The PDK used here is ASAP7 with modified .lib files: the timing, capacitance and power values were changed, while the .lef, .gds and wire RC files are unchanged. All results below are for the modified .lib, and differ from what the original PDK gives.

==> src/rtl/ff_frame_assembler.sv <==
// ff_frame_assembler
//   Collects PAYLOAD_BEATS beats of DATA_W-bit demodulator data into a ring of
//   NUM_BUF register buffers. Each buffer starts with a latched HDR_W-bit frame id.
//   Each completed frame is announced to the transmit-clock side by flipping
//   frm_toggle. The consumer frees the oldest buffer by flipping rel_toggle.
//   A frame that arrives while the ring is full is counted and dropped.
//   Deasserting start abandons a partial frame.
//
// Ports
//   ff_clk      capture clock
//   reset       synchronous, active-high
//   ff_en       beat strobe, ff_data valid when high
//   ff_data     payload beat, earliest beat at lowest payload position
//   start       capture enable, low aborts a partial frame
//   frameid     frame id, sampled on the first beat of a frame
//   rel_toggle  asynchronous release toggle, each edge frees the oldest frame
//   rd_addr     RD_W-bit chunk index into buffer rd_head
//   rd_data     combinational chunk rd_addr of buffer rd_head
//   rd_head     index of the oldest committed frame
//   frm_toggle  flips once per committed frame
//   pending     committed, unreleased frames
//   busy        frame fill in progress (filling or dropping)
//   overflow    sticky, set when a frame is dropped
//   drop_cnt    dropped frames, saturates at 255
module ff_frame_assembler #(
    parameter int unsigned DATA_W        = 1,
    parameter int unsigned HDR_W         = 24,
    parameter int unsigned PAYLOAD_BEATS = 625,
    parameter int unsigned PAD_BITS      = 656,
    parameter int unsigned NUM_BUF       = 2,
    parameter int unsigned RD_W          = 4
) (
    input  logic                                ff_clk,
    input  logic                                reset,
    input  logic                                ff_en,
    input  logic [DATA_W-1:0]                   ff_data,
    input  logic                                start,
    input  logic [HDR_W-1:0]                    frameid,
    input  logic                                rel_toggle,
    input  logic [$clog2(PAD_BITS/RD_W)-1:0]    rd_addr,
    output logic [RD_W-1:0]                     rd_data,
    output logic [$clog2(NUM_BUF)-1:0]          rd_head,
    output logic                                frm_toggle,
    output logic [$clog2(NUM_BUF):0]            pending,
    output logic                                busy,
    output logic                                overflow,
    output logic [7:0]                          drop_cnt
);

    localparam int unsigned IDX_W  = $clog2(NUM_BUF);
    localparam int unsigned PEND_W = IDX_W + 1;
    localparam int unsigned CHUNKS = PAD_BITS / RD_W;
    localparam int unsigned RA_W   = $clog2(CHUNKS);
    localparam int unsigned BEAT_W = $clog2(PAYLOAD_BEATS);
    localparam int unsigned POS_W  = $clog2(PAD_BITS);

    localparam logic [PEND_W-1:0] RING_FULL = PEND_W'(NUM_BUF);
    localparam logic [BEAT_W-1:0] LAST_BEAT = BEAT_W'(PAYLOAD_BEATS - 1);

    typedef enum logic [1:0] {
        S_IDLE,
        S_FILL,
        S_DROP
    } state_t;

    state_t              state_q,      state_d;
    logic [BEAT_W-1:0]   beat_cnt_q,   beat_cnt_d;
    logic [IDX_W-1:0]    wr_idx_q,     wr_idx_d;
    logic [IDX_W-1:0]    rd_head_q,    rd_head_d;
    logic [PEND_W-1:0]   pending_q,    pending_d;
    logic                frm_toggle_q, frm_toggle_d;
    logic                overflow_q,   overflow_d;
    logic [7:0]          drop_cnt_q,   drop_cnt_d;
    logic                rel_s1_q, rel_s2_q, rel_s3_q;

    logic [PAD_BITS-1:0] buf_q [NUM_BUF];

    logic                commit;
    logic                rel_ok;
    logic                wr_first;
    logic                wr_beat;
    logic [POS_W-1:0]    wr_pos;
    logic [PAD_BITS-1:0] first_word;
    logic [PAD_BITS-1:0] head_word;

    // State register
    always_ff @(posedge ff_clk) begin
        if (reset) begin
            state_q      <= S_IDLE;
            beat_cnt_q   <= '0;
            wr_idx_q     <= '0;
            rd_head_q    <= '0;
            pending_q    <= '0;
            frm_toggle_q <= 1'b0;
            overflow_q   <= 1'b0;
            drop_cnt_q   <= '0;
            // Preloading the whole chain makes a toggle level held through reset look like "no edge".
            rel_s1_q     <= rel_toggle;
            rel_s2_q     <= rel_toggle;
            rel_s3_q     <= rel_toggle;
        end else begin
            state_q      <= state_d;
            beat_cnt_q   <= beat_cnt_d;
            wr_idx_q     <= wr_idx_d;
            rd_head_q    <= rd_head_d;
            pending_q    <= pending_d;
            frm_toggle_q <= frm_toggle_d;
            overflow_q   <= overflow_d;
            drop_cnt_q   <= drop_cnt_d;
            rel_s1_q     <= rel_toggle;
            rel_s2_q     <= rel_s1_q;
            rel_s3_q     <= rel_s2_q;
        end
    end

    // Next-state logic
    always_comb begin
        state_d      = state_q;
        beat_cnt_d   = beat_cnt_q;
        wr_idx_d     = wr_idx_q;
        rd_head_d    = rd_head_q;
        frm_toggle_d = frm_toggle_q;
        overflow_d   = overflow_q;
        drop_cnt_d   = drop_cnt_q;
        commit       = 1'b0;

        // A release edge with nothing pending is discarded.
        rel_ok = (rel_s2_q ^ rel_s3_q) && (pending_q != '0);

        unique case (state_q)
            S_IDLE: begin
                if (ff_en && start) begin
                    beat_cnt_d = BEAT_W'(1);
                    if (pending_q < RING_FULL) begin
                        state_d = S_FILL;
                    end else begin
                        state_d    = S_DROP;
                        overflow_d = 1'b1;
                        if (drop_cnt_q != 8'hFF) begin
                            drop_cnt_d = drop_cnt_q + 8'd1;
                        end
                    end
                end
            end
            S_FILL, S_DROP: begin
                // Abort does not wait for a beat strobe.
                if (!start) begin
                    state_d    = S_IDLE;
                    beat_cnt_d = '0;
                end else if (ff_en) begin
                    if (beat_cnt_q == LAST_BEAT) begin
                        state_d    = S_IDLE;
                        beat_cnt_d = '0;
                        commit     = (state_q == S_FILL);
                    end else begin
                        beat_cnt_d = beat_cnt_q + BEAT_W'(1);
                    end
                end
            end
            default: begin
                state_d    = S_IDLE;
                beat_cnt_d = '0;
            end
        endcase

        if (commit) begin
            frm_toggle_d = ~frm_toggle_q;
            wr_idx_d     = wr_idx_q + IDX_W'(1);
        end
        if (rel_ok) begin
            rd_head_d = rd_head_q + IDX_W'(1);
        end
        pending_d = pending_q + PEND_W'(commit) - PEND_W'(rel_ok);
    end

    // Output logic
    always_comb begin
        busy     = (state_q != S_IDLE);
        wr_first = (state_q == S_IDLE) && ff_en && start && (pending_q < RING_FULL);
        wr_beat  = (state_q == S_FILL) && ff_en && start;
        wr_pos   = POS_W'(HDR_W) + POS_W'(beat_cnt_q) * POS_W'(DATA_W);

        // The first beat writes the whole buffer, which clears the padding bits.
        first_word                    = '0;
        first_word[HDR_W-1:0]         = frameid;
        first_word[HDR_W +: DATA_W]   = ff_data;

        head_word = buf_q[rd_head_q];
        rd_data   = '0;
        for (int unsigned c = 0; c < CHUNKS; c++) begin
            if (rd_addr == RA_W'(c)) begin
                rd_data = head_word[c*RD_W +: RD_W];
            end
        end

        rd_head    = rd_head_q;
        frm_toggle = frm_toggle_q;
        pending    = pending_q;
        overflow   = overflow_q;
        drop_cnt   = drop_cnt_q;
    end

    // Frame storage, deliberately not reset
    always_ff @(posedge ff_clk) begin
        if (!reset) begin
            if (wr_first) begin
                buf_q[wr_idx_q] <= first_word;
            end else if (wr_beat) begin
                buf_q[wr_idx_q][wr_pos +: DATA_W] <= ff_data;
            end
        end
    end

endmodule
==> config.mk <==
export PLATFORM = asap7
export DESIGN_NAME = ff_frame_assembler
export DESIGN_NICKNAME = d
export VERILOG_FILES = /design/src/rtl/ff_frame_assembler.sv
export SDC_FILE = /design/constraint.sdc
export NUM_CORES = 2
export LEC_CHECK = 0
export BUFFER_PORTS_ARGS = -buffer_cell BUFx2_ASAP7_75t_R
export CAP_MARGIN = 20
export CORE_ASPECT_RATIO = 1.4
export CORE_MARGIN = 1
export CORE_UTILIZATION = 35
export CORNER = WC
export CTS_CLUSTER_SIZE = 28
export DETAILED_ROUTE_END_ITERATION = 10
export PLACE_DENSITY = 0.63
export SYNTH_ARGS = -nofsm -noshare
export SYNTH_HDL_FRONTEND = slang
export SYNTH_SLANG_ARGS = --single-unit
export WC_NLDM_LIB_FILES = /design/modified/asap7sc7p5t_AO_RVT_SS_nldm_211120.lib /design/modified/asap7sc7p5t_INVBUF_RVT_SS_nldm_220122.lib /design/modified/asap7sc7p5t_OA_RVT_SS_nldm_211120.lib /design/modified/asap7sc7p5t_SIMPLE_RVT_SS_nldm_211120.lib /design/modified/asap7sc7p5t_SEQ_RVT_SS_nldm_220123.lib
==> constraint.sdc <==
# times in ps, capacitances in fF
create_clock -name ff_clk -period 2370 [get_ports ff_clk]
set_clock_uncertainty 10 [all_clocks]
set_input_delay 711 -clock ff_clk [delete_from_list [all_inputs] [get_ports ff_clk]]
set_output_delay 711 -clock ff_clk [all_outputs]
set_load 5 [all_outputs]
==> asap7_excerpts/config.mk <==
# From asap7/config.mk (excerpt)
# A value set with ?= is a default, which the design's own settings replace.
export DONT_USE_CELLS          = *x1p*_ASAP7* *xp*_ASAP7*
export DONT_USE_CELLS          += SDF* ICG*
export MIN_ROUTING_LAYER       ?= M2
export MIN_CLK_ROUTING_LAYER   ?= M4
export MAX_ROUTING_LAYER       ?= M7
==> asap7_excerpts/tech.lef <==
# From asap7/lef/asap7_tech_1x_201209.lef (excerpt)
LAYER M1
  TYPE ROUTING ;
  DIRECTION VERTICAL ;
  PITCH 0.036 ;
  WIDTH 0.018 ;
END M1
LAYER M2
  TYPE ROUTING ;
  DIRECTION HORIZONTAL ;
  WIDTH 0.018 ;
  PITCH 0.045 0.036 ;
END M2
LAYER M3
  TYPE ROUTING ;
  DIRECTION VERTICAL ;
  PITCH 0.036 ;
  WIDTH 0.018 ;
END M3
LAYER M4
  TYPE ROUTING ;
  DIRECTION HORIZONTAL ;
  PITCH 0.048 ;
  WIDTH 0.024 ;
END M4
LAYER M5
  TYPE ROUTING ;
  DIRECTION VERTICAL ;
  PITCH 0.048 ;
  WIDTH 0.024 ;
END M5
LAYER M6
  TYPE ROUTING ;
  DIRECTION HORIZONTAL ;
  PITCH 0.064 ;
  WIDTH 0.032 ;
END M6
LAYER M7
  TYPE ROUTING ;
  DIRECTION VERTICAL ;
  PITCH 0.064 ;
  WIDTH 0.032 ;
  TYPE ROUTING ;
  DIRECTION VERTICAL ;
END M7
# From asap7/lef/asap7sc7p5t_28_R_1x_220121a.lef (excerpt)
SITE asap7sc7p5t
  CLASS CORE ;
  SIZE 0.054 BY 0.270 ;
END asap7sc7p5t
==> asap7_excerpts/setRC.tcl <==
# From asap7/setRC.tcl (excerpt)
# Resistance in kohm and capacitance in fF, per um of wire. Final timing uses extracted values instead.
set_layer_rc -layer M2 -resistance 4.62311E-02 -capacitance 1.84542E-01
set_layer_rc -layer M3 -resistance 3.63251E-02 -capacitance 1.53955E-01
set_layer_rc -layer M4 -resistance 2.03083E-02 -capacitance 1.89434E-01
set_layer_rc -layer M5 -resistance 1.93005E-02 -capacitance 1.71593E-01
set_layer_rc -layer M6 -resistance 1.18619E-02 -capacitance 1.76146E-01
set_layer_rc -layer M7 -resistance 1.25311E-02 -capacitance 1.47030E-01
set_wire_rc -signal -resistance 3.23151E-02 -capacitance 1.73323E-01
set_wire_rc -clock -resistance 5.13971E-02 -capacitance 1.44549E-01
==> asap7_excerpts/modified/cells.lib <==
/* Modified .lib (not the original ASAP7 values) */
/* An excerpt, not the whole library; the values are the modified ones that the flow read. Cells:
   for some kinds of gate, the type with the most instances after synthesis. It also covers part of
   the worst setup path after layout. Delay tables are given for some arcs of that path, cut to the
   rows and columns near its slews and loads. The other tables are samples, cut to their first index
   points. All files have the units and conditions of the first. Everything else is left out. */
/* /design/modified/asap7sc7p5t_AO_RVT_SS_nldm_211120.lib (modified) */
library (asap7sc7p5t_AO_RVT_SS_nldm_211120) {
  delay_model : table_lookup;
  capacitive_load_unit (1,ff);
  leakage_power_unit : "1pW";
  time_unit : "1ps";
  voltage_unit : "1V";
  nom_voltage : 0.63;
  lu_table_template (delay_template_7x7_x1) {
    variable_1 : input_net_transition;
    variable_2 : total_output_net_capacitance;
  }
  power_lut_template (power_template_7x7_x1) {
    variable_1 : input_transition_time;
    variable_2 : total_output_net_capacitance;
  }
  cell (AO21x1_ASAP7_75t_R) {
    area : 0.08748;
    leakage_power () {
      value : 2169.98;
    }
    pin (Y) {
      direction : output;
      function : "(A1 * A2) + (B)";
      internal_power () {
        related_pin : "B";
        when : "(!A1 * !A2)";
        rise_power (power_template_7x7_x1) {
          index_1 ("5, 10");
          index_2 ("0.72, 1.44");
          values ( \
            "0.123851, 0.127914", \
            "0.120264, 0.124484" \
          );
        }
      }
    }
    pin (A1) {
      direction : input;
      capacitance : 0.524796;
    }
    pin (A2) {
      direction : input;
      capacitance : 0.538817;
    }
    pin (B) {
      direction : input;
      capacitance : 0.539724;
    }
  }
  cell (AO21x2_ASAP7_75t_R) {
    area : 0.10206;
    pin (Y) {
      direction : output;
      function : "(A1 * A2) + (B)";
      timing () {
        related_pin : "A1";
        timing_sense : positive_unate;
        timing_type : combinational;
        cell_fall (delay_template_7x7_x1) {
          index_1 ("20, 40");
          index_2 ("1.44, 2.88");
          values ( \
            "46.7342, 52.8157", \
            "53.9929, 60.2461" \
          );
        }
      }
    }
    pin (A1) {
      direction : input;
      capacitance : 0.525252;
    }
    pin (A2) {
      direction : input;
      capacitance : 0.54028;
    }
    pin (B) {
      direction : input;
      capacitance : 0.540894;
    }
  }
}
/* /design/modified/asap7sc7p5t_INVBUF_RVT_SS_nldm_220122.lib (modified) */
library (asap7sc7p5t_INVBUF_RVT_SS_nldm_211120) {
  lu_table_template (delay_template_7x7_x1) {
    variable_1 : input_net_transition;
    variable_2 : total_output_net_capacitance;
  }
  power_lut_template (power_template_7x7_x1) {
    variable_1 : input_transition_time;
    variable_2 : total_output_net_capacitance;
  }
  cell (BUFx12f_ASAP7_75t_R) {
    area : 0.26244;
    pin (Y) {
      direction : output;
      function : "A";
      timing () {
        related_pin : "A";
        timing_sense : positive_unate;
        timing_type : combinational;
        cell_rise (delay_template_7x7_x1) {
          index_1 ("5, 10, 20");
          index_2 ("5.76, 11.52, 23.04");
          values ( \
            "28.6578, 34.0523, 43.5609", \
            "31.2646, 36.6607, 46.1637", \
            "36.248, 41.609, 51.1446" \
          );
        }
      }
    }
    pin (A) {
      direction : input;
      capacitance : 2.13227;
    }
  }
  cell (BUFx2_ASAP7_75t_R) {
    area : 0.0729;
    leakage_power () {
      value : 3979.25;
    }
    pin (Y) {
      direction : output;
      function : "A";
      internal_power () {
        related_pin : "A";
        rise_power (power_template_7x7_x1) {
          index_1 ("5, 10");
          index_2 ("1.44, 2.88");
          values ( \
            "0.157474, 0.164647", \
            "0.155297, 0.162229" \
          );
        }
      }
    }
    pin (A) {
      direction : input;
      capacitance : 0.49637;
    }
  }
  cell (INVx1_ASAP7_75t_R) {
    area : 0.04374;
    leakage_power () {
      value : 1188.03;
    }
    pin (Y) {
      direction : output;
      function : "!A";
      timing () {
        related_pin : "A";
        timing_sense : negative_unate;
        timing_type : combinational;
        cell_rise (delay_template_7x7_x1) {
          index_1 ("5, 10, 20");
          index_2 ("0.72, 1.44");
          values ( \
            "7.7501, 11.4062", \
            "9.13029, 12.8116", \
            "11.8638, 15.6225" \
          );
        }
      }
    }
    pin (A) {
      direction : input;
      capacitance : 0.532465;
    }
  }
}
/* /design/modified/asap7sc7p5t_OA_RVT_SS_nldm_211120.lib (modified) */
library (asap7sc7p5t_OA_RVT_SS_nldm_211120) {
  lu_table_template (delay_template_7x7_x1) {
    variable_1 : input_net_transition;
    variable_2 : total_output_net_capacitance;
  }
  cell (OA21x2_ASAP7_75t_R) {
    area : 0.10206;
    leakage_power () {
      value : 4866.58;
    }
    pin (Y) {
      direction : output;
      function : "(A1 * B) + (A2 * B)";
    }
    pin (A1) {
      direction : input;
      capacitance : 0.482225;
    }
    pin (A2) {
      direction : input;
      capacitance : 0.510349;
    }
    pin (B) {
      direction : input;
      capacitance : 0.499712;
    }
  }
  cell (OA31x2_ASAP7_75t_R) {
    area : 0.2187;
    pin (Y) {
      direction : output;
      function : "(A1 * B1) + (A2 * B1) + (A3 * B1)";
      timing () {
        related_pin : "A1";
        timing_sense : positive_unate;
        timing_type : combinational;
        cell_rise (delay_template_7x7_x1) {
          index_1 ("20, 40");
          index_2 ("1.44, 2.88");
          values ( \
            "55.5437, 63.5627", \
            "64.3332, 72.2799" \
          );
        }
      }
    }
    pin (A1) {
      direction : input;
      capacitance : 0.771881;
    }
    pin (A2) {
      direction : input;
      capacitance : 0.775884;
    }
    pin (A3) {
      direction : input;
      capacitance : 0.943845;
    }
    pin (B1) {
      direction : input;
      capacitance : 0.438189;
    }
  }
}
/* /design/modified/asap7sc7p5t_SIMPLE_RVT_SS_nldm_211120.lib (modified) */
library (asap7sc7p5t_SIMPLE_RVT_SS_nldm_211120) {
  lu_table_template (delay_template_7x7_x1) {
    variable_1 : input_net_transition;
    variable_2 : total_output_net_capacitance;
  }
  cell (AND2x2_ASAP7_75t_R) {
    area : 0.08748;
    leakage_power () {
      value : 3703.87;
    }
    pin (Y) {
      direction : output;
      function : "(A * B)";
    }
    pin (A) {
      direction : input;
      capacitance : 0.438546;
    }
    pin (B) {
      direction : input;
      capacitance : 0.48058;
    }
  }
  cell (AND4x1_ASAP7_75t_R) {
    area : 0.10206;
    pin (Y) {
      direction : output;
      function : "(A * B * C * D)";
      timing () {
        related_pin : "A";
        timing_sense : positive_unate;
        timing_type : combinational;
        cell_fall (delay_template_7x7_x1) {
          index_1 ("40, 80");
          index_2 ("0.72, 1.44");
          values ( \
            "31.1327, 35.0774", \
            "38.4927, 42.7305" \
          );
        }
      }
    }
    pin (A) {
      direction : input;
      capacitance : 0.542;
    }
    pin (B) {
      direction : input;
      capacitance : 0.500722;
    }
    pin (C) {
      direction : input;
      capacitance : 0.497163;
    }
    pin (D) {
      direction : input;
      capacitance : 0.515951;
    }
  }
  cell (NAND2x1_ASAP7_75t_R) {
    area : 0.08748;
    leakage_power () {
      value : 1244.28;
    }
    pin (Y) {
      direction : output;
      function : "(!A) + (!B)";
      timing () {
        related_pin : "A";
        timing_sense : negative_unate;
        timing_type : combinational;
        cell_rise (delay_template_7x7_x1) {
          index_1 ("5, 10, 20");
          index_2 ("0.72, 1.44");
          values ( \
            "10.7183, 14.1169", \
            "11.8956, 15.3234", \
            "14.4288, 17.8358" \
          );
        }
      }
    }
    pin (A) {
      direction : input;
      capacitance : 1.10063;
    }
    pin (B) {
      direction : input;
      capacitance : 1.10009;
    }
  }
  cell (NOR2x1_ASAP7_75t_R) {
    area : 0.08748;
    leakage_power () {
      value : 2245.2;
    }
    pin (Y) {
      direction : output;
      function : "(!A * !B)";
      timing () {
        related_pin : "A";
        timing_sense : negative_unate;
        timing_type : combinational;
        cell_rise (delay_template_7x7_x1) {
          index_1 ("5, 10, 20");
          index_2 ("0.72, 1.44");
          values ( \
            "15.4786, 20.6402", \
            "17.2902, 22.4902", \
            "20.4264, 25.6652" \
          );
        }
      }
    }
    pin (A) {
      direction : input;
      capacitance : 1.24107;
    }
    pin (B) {
      direction : input;
      capacitance : 1.26146;
    }
  }
  cell (OR2x2_ASAP7_75t_R) {
    area : 0.08748;
    leakage_power () {
      value : 2231.08;
    }
    pin (Y) {
      direction : output;
      function : "(A) + (B)";
    }
    pin (A) {
      direction : input;
      capacitance : 0.539259;
    }
    pin (B) {
      direction : input;
      capacitance : 0.554976;
    }
  }
  cell (OR5x1_ASAP7_75t_R) {
    area : 0.11664;
    pin (Y) {
      direction : output;
      function : "(A) + (B) + (C) + (D) + (E)";
      timing () {
        related_pin : "E";
        timing_sense : positive_unate;
        timing_type : combinational;
        cell_fall (delay_template_7x7_x1) {
          index_1 ("10, 20");
          index_2 ("0.72, 1.44");
          values ( \
            "89.7525, 98.6199", \
            "92.1417, 100.993" \
          );
        }
      }
    }
    pin (A) {
      direction : input;
      capacitance : 0.550686;
    }
    pin (B) {
      direction : input;
      capacitance : 0.495602;
    }
    pin (C) {
      direction : input;
      capacitance : 0.493841;
    }
    pin (D) {
      direction : input;
      capacitance : 0.4953;
    }
    pin (E) {
      direction : input;
      capacitance : 0.537704;
    }
  }
  cell (XNOR2x2_ASAP7_75t_R) {
    area : 0.16038;
    leakage_power () {
      value : 5379.13;
    }
    pin (Y) {
      direction : output;
      function : "(A * B) + (!A * !B)";
      timing () {
        related_pin : "A";
        timing_sense : positive_unate;
        timing_type : combinational;
        when : "B";
        cell_rise (delay_template_7x7_x1) {
          index_1 ("5, 10, 20");
          index_2 ("1.44, 2.88");
          values ( \
            "40.2824, 47.7165", \
            "41.9541, 49.3909", \
            "45.249, 52.6721" \
          );
        }
      }
    }
    pin (A) {
      direction : input;
      capacitance : 0.84806;
    }
    pin (B) {
      direction : input;
      capacitance : 0.807264;
    }
  }
}
/* /design/modified/asap7sc7p5t_SEQ_RVT_SS_nldm_220123.lib (modified) */
library (asap7sc7p5t_SEQ_RVT_SS_nldm_220123) {
  lu_table_template (delay_template_7x7) {
    variable_1 : input_net_transition;
    variable_2 : total_output_net_capacitance;
  }
  power_lut_template (passive_power_template_7x1) {
    variable_1 : input_transition_time;
  }
  cell (DFFHQNx1_ASAP7_75t_R) {
    area : 0.2916;
    leakage_power () {
      value : 3683.44;
    }
    pin (QN) {
      direction : output;
      function : "IQN";
      timing () {
        related_pin : "CLK";
        timing_sense : non_unate;
        timing_type : rising_edge;
        cell_rise (delay_template_7x7) {
          index_1 ("5, 10");
          index_2 ("0.72, 1.44, 2.88");
          values ( \
            "79.2275, 88.0149, 102.404", \
            "81.3056, 90.087, 104.483" \
          );
        }
      }
    }
    pin (CLK) {
      direction : input;
      capacitance : 0.410907;
      internal_power () {
        when : "(!D * !QN)";
        fall_power (passive_power_template_7x1) {
          index_1 ("5, 10");
          values ( \
            "0.722083, 0.718718" \
          );
        }
      }
    }
    pin (D) {
      direction : input;
      capacitance : 0.482748;
    }
    ff (IQN,IQNN) {
      clocked_on : "CLK";
      next_state : "!D";
    }
  }
}
Results with the modified .lib:
-- The excerpt's cells in the synthesized netlist
- cells by type (cell ; number ; area of all instances (µm²)):
    AO21x1 ; 1511 ; 132.182
    DFFHQNx1 ; 1342 ; 391.327
    BUFx2 ; 1117 ; 81.429
    INVx1 ; 1049 ; 45.883
    OA21x2 ; 792 ; 80.832
    NAND2x1 ; 783 ; 68.497
    AND2x2 ; 400 ; 34.992
    NOR2x1 ; 144 ; 12.597
    OR2x2 ; 86 ; 7.523
    OR5x1 ; 23 ; 2.683
    AND4x1 ; 22 ; 2.245
    XNOR2x2 ; 9 ; 1.443
    OA31x2 ; 6 ; 1.312
    BUFx12f ; 1 ; 0.262
    other types (31) ; 2011 ; 232.434
    total ; 9296 ; 1095.643

-- Worst setup path after layout, arc by arc
Extracted parasitics: loads include the wires, and delays are computed at the effective capacitance, not at the whole load.
- path kind: input port to output port
- input arrival: 711.0 ps
- arc by arc (cell ; timing arc ; edges ; wire delay to the input (ps) ; input transition (ps) ; load (fF) ; arc delay (ps) ; arrival at the output (ps)):
    BUFx12f ; A to Y ; rise to rise ; 0.1 ; 0.3 ; 5.67 ; 25.3 ; 736.4
    OR4x1 ; B to Y ; rise to rise ; 3.2 ; 21.8 ; 1.60 ; 39.9 ; 779.4
    BUFx6f ; A to Y ; rise to rise ; 0.2 ; 35.9 ; 11.62 ; 52.5 ; 832.2
    OR4x1 ; A to Y ; rise to rise ; 9.6 ; 58.4 ; 0.74 ; 42.3 ; 884.1
    OA31x2 ; B1 to Y ; rise to rise ; 0.1 ; 21.0 ; 0.82 ; 52.5 ; 936.6
    OA211x2 ; B to Y ; rise to rise ; 0.1 ; 21.4 ; 1.36 ; 54.0 ; 990.7
    OR3x1 ; A to Y ; rise to rise ; 0.2 ; 28.2 ; 1.12 ; 36.7 ; 1027.7
    AND5x1 ; A to Y ; rise to rise ; 0.2 ; 26.9 ; 1.49 ; 59.4 ; 1087.2
    OA31x2 ; A1 to Y ; rise to rise ; 0.2 ; 34.2 ; 0.71 ; 57.7 ; 1145.2
    OA21x2 ; A2 to Y ; rise to rise ; 0.1 ; 20.4 ; 0.92 ; 40.9 ; 1186.2
    OAI21x1 ; A2 to Y ; rise to fall ; 0.1 ; 19.5 ; 1.40 ; 22.5 ; 1208.8
    AO21x2 ; A1 to Y ; fall to fall ; 0.2 ; 29.1 ; 2.38 ; 53.8 ; 1262.9
    AO21x1 ; A2 to Y ; fall to fall ; 0.7 ; 26.3 ; 1.26 ; 43.2 ; 1306.7
    AO21x1 ; A1 to Y ; fall to fall ; 0.2 ; 23.5 ; 0.69 ; 39.7 ; 1346.6
    AO21x1 ; A2 to Y ; fall to fall ; 0.1 ; 17.6 ; 0.75 ; 36.7 ; 1383.4
    OA21x2 ; A1 to Y ; fall to fall ; 0.1 ; 18.0 ; 2.70 ; 55.2 ; 1438.7
    OA31x2 ; A2 to Y ; fall to fall ; 0.8 ; 30.9 ; 2.16 ; 56.5 ; 1496.0
    OR4x1 ; D to Y ; fall to fall ; 0.5 ; 30.9 ; 0.62 ; 75.6 ; 1572.1
    AND4x1 ; B to Y ; fall to fall ; 0.0 ; 26.4 ; 1.24 ; 31.0 ; 1603.2
    OR5x1 ; C to Y ; fall to fall ; 0.2 ; 17.7 ; 1.73 ; 98.7 ; 1702.1
    AND4x1 ; A to Y ; fall to fall ; 0.4 ; 47.2 ; 0.76 ; 32.7 ; 1735.1
    OR5x1 ; E to Y ; fall to fall ; 0.1 ; 13.3 ; 1.10 ; 95.2 ; 1830.3
    OA21x2 ; A1 to Y ; fall to fall ; 0.1 ; 37.5 ; 1.70 ; 56.6 ; 1887.1
    BUFx6f ; A to Y ; fall to fall ; 0.4 ; 24.4 ; 5.36 ; 45.1 ; 1932.5
- data arrival time: 1933.6 ps
- required time: 1649.0 ps
- slack: -284.6 ps

Results with the modified .lib:
==> results.py <==
metrics = {
    "clock_network": {
        "clock_path_buffers": 3,
        "clkSlewWorstSetupHoldPaths_ps": 30,
        "hold_buffers": 0,
        "cts_tree": "built",
        "clk_latency_ps": 200,
        "h-tree-depth": 3,
        "root_buffer": "BUFx16f",
        "cts_sinks": 1342,
        "cts_buffers": 70,
    },
    "sta": {
        "fin_crit_ps": 2655,
        "hold_violations": 0,
        "fmax_ghz": 0.377,
        "whs_ps": 88.0,
        "slew_headroom_pct": 4.26,
        "rsz0062_at_grt": "yes",
        "setup_viol": 4,
        "worst_slack_ps": -285,
        "totalNegativeSetupSlack_ps": -1073,
        "period_share_pct": 112,
        "drv_slew": 0,
        "tightest_slew_ps": 306,
    },
    "drt": {
        "wl_m4_um": 5210,
        "route.detailed.drc": 0,
        "wirelength_m2_um": 11400,
        "ant_nets": 0,
        "wl_um": 40400,
        "wl_m3_um": 20300,
        "via_per_inst": 9.60,
        "avgRoutedWirePerCell_um": 4.30,
        "via_count": 90200,
        "dr.pass1.iters": 6,
        "drtIter0Drc": 2591,
    },
    "global_routing": {
        "grt_start_max_net_pins": 80,
        "grt.overflow.total": 0,
        "grt_pass1_wl_um": 54200,
        "first_global_vias": 76300,
        "grt_use_total_pct": 13.7,
    },
    "setup_path": {
        "cp_cell_sequence": "BUFx12f, OR4x1, BUFx6f, OR4x1, OA31x2, OA211x2, OR3x1, AND5x1, OA31x2, OA21x2, OAI21x1, AO21x2, AO21x1, AO21x1, AO21x1, OA21x2, OA31x2, OR4x1, AND4x1, OR5x1, AND4x1, OR5x1, OA21x2, BUFx6f",
        "path_class": "primary input to primary output",
        "startpoint_type": "primary input",
        "cpMaxStageDelayCell": "OR5x1",
        "max_stage_delay_ps": 99,
        "critical_path_buf_inv_count": 3,
        "cp-end-kind": "primary output",
        "cp.required_ps": 1649,
        "critical_path.top_delay_family": "compound AO/OA/AOI/OAI gates",
        "arrival_ps": 1934,
        "critPathMaxFanout": 8,
    },
    "min_path": {
        "hold_class": "register to register",
    },
    "run_status": {
        "violations": "negative setup slack",
        "status": "finished, violations left",
    },
    "placement": {
        "place_congestion": 0.693,
        "hpwl_um": 27200,
        "dp_slack_ps": -325,
        "numPortBuffers": 55,
        "place_inst": 9252,
        "place_area_um2": 1080,
    },
    "floorplan": {
        "die-height_um": 68.2,
        "die_area_um2": 3360,
        "die_w_um": 49.3,
        "rows": 244,
        "initial_utilization_pct": 35.2,
        "ios": 56,
        "core_um2": 3110,
    },
    "synthesis": {
        "netlist_instances": 9296,
        "synth_fp_nets": 9334,
        "ys.flop_type": "DFFHQNx1",
        "synth.distinct_cells": 45,
        "seq_area_frac_synth_pct": 35.7,
        "netlist_area_um2": 1100,
        "avgSynthCellArea_um2": 0.118,
        "synth_warnings": 1,
        "synth_seq_cells": 1342,
        "async_reset_ff_share_pct": 0,
    },
    "power_and_ir_drop": {
        "p_leak_nw": 26800,
        "clkPwrFrac_pct": 34.6,
        "power_frac_comb_pct": 6.5,
        "power_frac_seq_pct": 58.9,
        "switching_share_pct": 15.7,
        "power_density_nw_per_um2": 1310,
        "vdd_drop_max_mv": 0.873,
        "switching_power_mw": 0.231,
        "power_mw": 1.47,
        "intPower_mw": 1.21,
    },
    "cells_and_area": {
        "area_growth_pct": 2.56,
        "fin_cells": 9396,
        "layout-drive-gt1-share_pct": 26.5,
        "diodes": 0,
        "fin_util_pct": 36.1,
        "final_cell_area_um2": 1120,
        "n_fill_cell": 14300,
        "nets": 8765,
    },
    "run": {
        "drv_cap": 0,
    },
}
==> sequential cells by signal, summed over array words and instances (netlist names), 2 cells and up, named ones only <==
register	flops
buf_q	1312
beat_cnt_q	10
drop_cnt	8
pending	2
state_q	2
==> area by class of cell <==
| class | count | area (µm²) | area share [%] |
|---|---|---|---|
| multi-input cells | 5679 | 566 | 50.4 |
| flip-flops and latches | 1342 | 391 | 34.8 |
| repair buffers | 584 | 61.1 | 5.44 |
| inverters | 1050 | 46.1 | 4.11 |
| clock buffers | 94 | 35.3 | 3.14 |
| well taps | 611 | 17.8 | 1.59 |
| clock inverters | 36 | 5.83 | 0.519 |
==> synth_stat cells (3+ instances only) <==
cell,count,share of area [%]
BUFx5,3,0.032
OAI22x1,8,0.11
BUFx6f,21,0.28
AND2x2,400,3.2
AOI22x1,4,0.053
AND4x1,22,0.20
NAND3x1,6,0.088
OA33x2,7,0.093
AND3x1,137,1.1
BUFx4f,8,0.085
BUFx4,7,0.065
OA22x2,11,0.15
BUFx3,68,0.54
NOR2x1,144,1.1
OA211x2,234,2.5
OR3x1,71,0.57
BUFx2,1117,7.4
AO33x2,14,0.19
AO22x1,23,0.28
AND5x1,4,0.043
DFFHQNx1,1342,36
OA21x2,792,7.4
INVx1,1049,4.2
AO21x1,1511,12
AO32x1,481,5.1
NAND2x1,783,6.3
OR2x2,86,0.69
OR5x1,23,0.24
AOI211x1,13,0.21
AO221x1,54,0.72
AOI21x1,56,0.60
OR4x1,55,0.51
AO222x2,5,0.080
OA31x2,6,0.12
OA222x2,22,0.35
OAI21x1,690,7.3
XNOR2x2,9,0.13
==> what timing repair did <==
| item | CTS | global route |
|---|---|---|
| setup endpoints to repair | 4 | 4 |
| gates cloned | 1 | 1 |
| pin swaps | 62 | 29 |
| resized for setup | 81 | 5 |
| setup buffers | 10 | 2 |
==> power groups by stage <==
| stage | Combinational, mW | Clock [mW] | Sequential (mW) |
|---|---|---|---|
| 4_1_cts | 0.0940 | 0.504 | 0.865 |
| 5_1_grt | 0.0968 | 0.519 | 0.864 |
| 2_1_floorplan | 0.0803 | 0 | 0.897 |
| 3_5_place_dp | 0.0917 | 0 | 0.898 |
| 6_report | 0.0954 | 0.508 | 0.864 |
| 3_3_place_gp | 0.0909 | 0 | 0.898 |
==> worst paths after layout <==
check | start | endpoint | slack [ps] | cells past startpoint
worst min-delay path | overflow | overflow | 88 | 1
worst min register to register | overflow | overflow | 88 | 1
worst max register to register | wr_idx_q | buf_q[1][429] | 1106 | 8
worst max-delay path | rd_addr[4] | rd_data[1] | -285 | 24
==> cell families after synthesis <==
family	synth area share (%)
AND/OR/NAND/NOR	14.1
flip-flops	35.7
AO/OA/AOI/OAI	37.4
XOR/XNOR	0.161
buffers and inverters	12.7
==> worst register-to-register path: stages, from the launching register on <==
cell      delay (ps)
DFFHQNx3         179
INVx4             90
BUFx6f           164
BUFx3            186
BUFx3            209
BUFx3            172
BUFx6f           152
NAND2x1           40
AO32x1            53
==> routing by layer <==
metal | GRT usage, % | vias up | share of wire [%]
M1 | - | 30400 | -
M5 | 7.00 | 39 | 8.2
M7 | 0.348 | - | 0.30
M2 | 26.2 | 50300 | 28
M6 | 0.117 | 26 | 0.10
M3 | 29.6 | 8178 | 50
M4 | 3.69 | 1190 | 13
==> cells in the final DEF (no fill, tap or decap), drive strengths merged, types with 137 or more instances in the layout <==
| cell type | count |
|---|---|
| AO21 | 1511 |
| DFFHQN | 1342 |
| INV | 1074 |
| OA21 | 792 |
| NAND2 | 783 |
| OAI21 | 690 |
| BUF | 678 |
| AO32 | 481 |
| AND2 | 401 |
| OA211 | 234 |
| NOR2 | 145 |
| AND3 | 137 |
No activity file was read; power rests on OpenSTA's default activity.
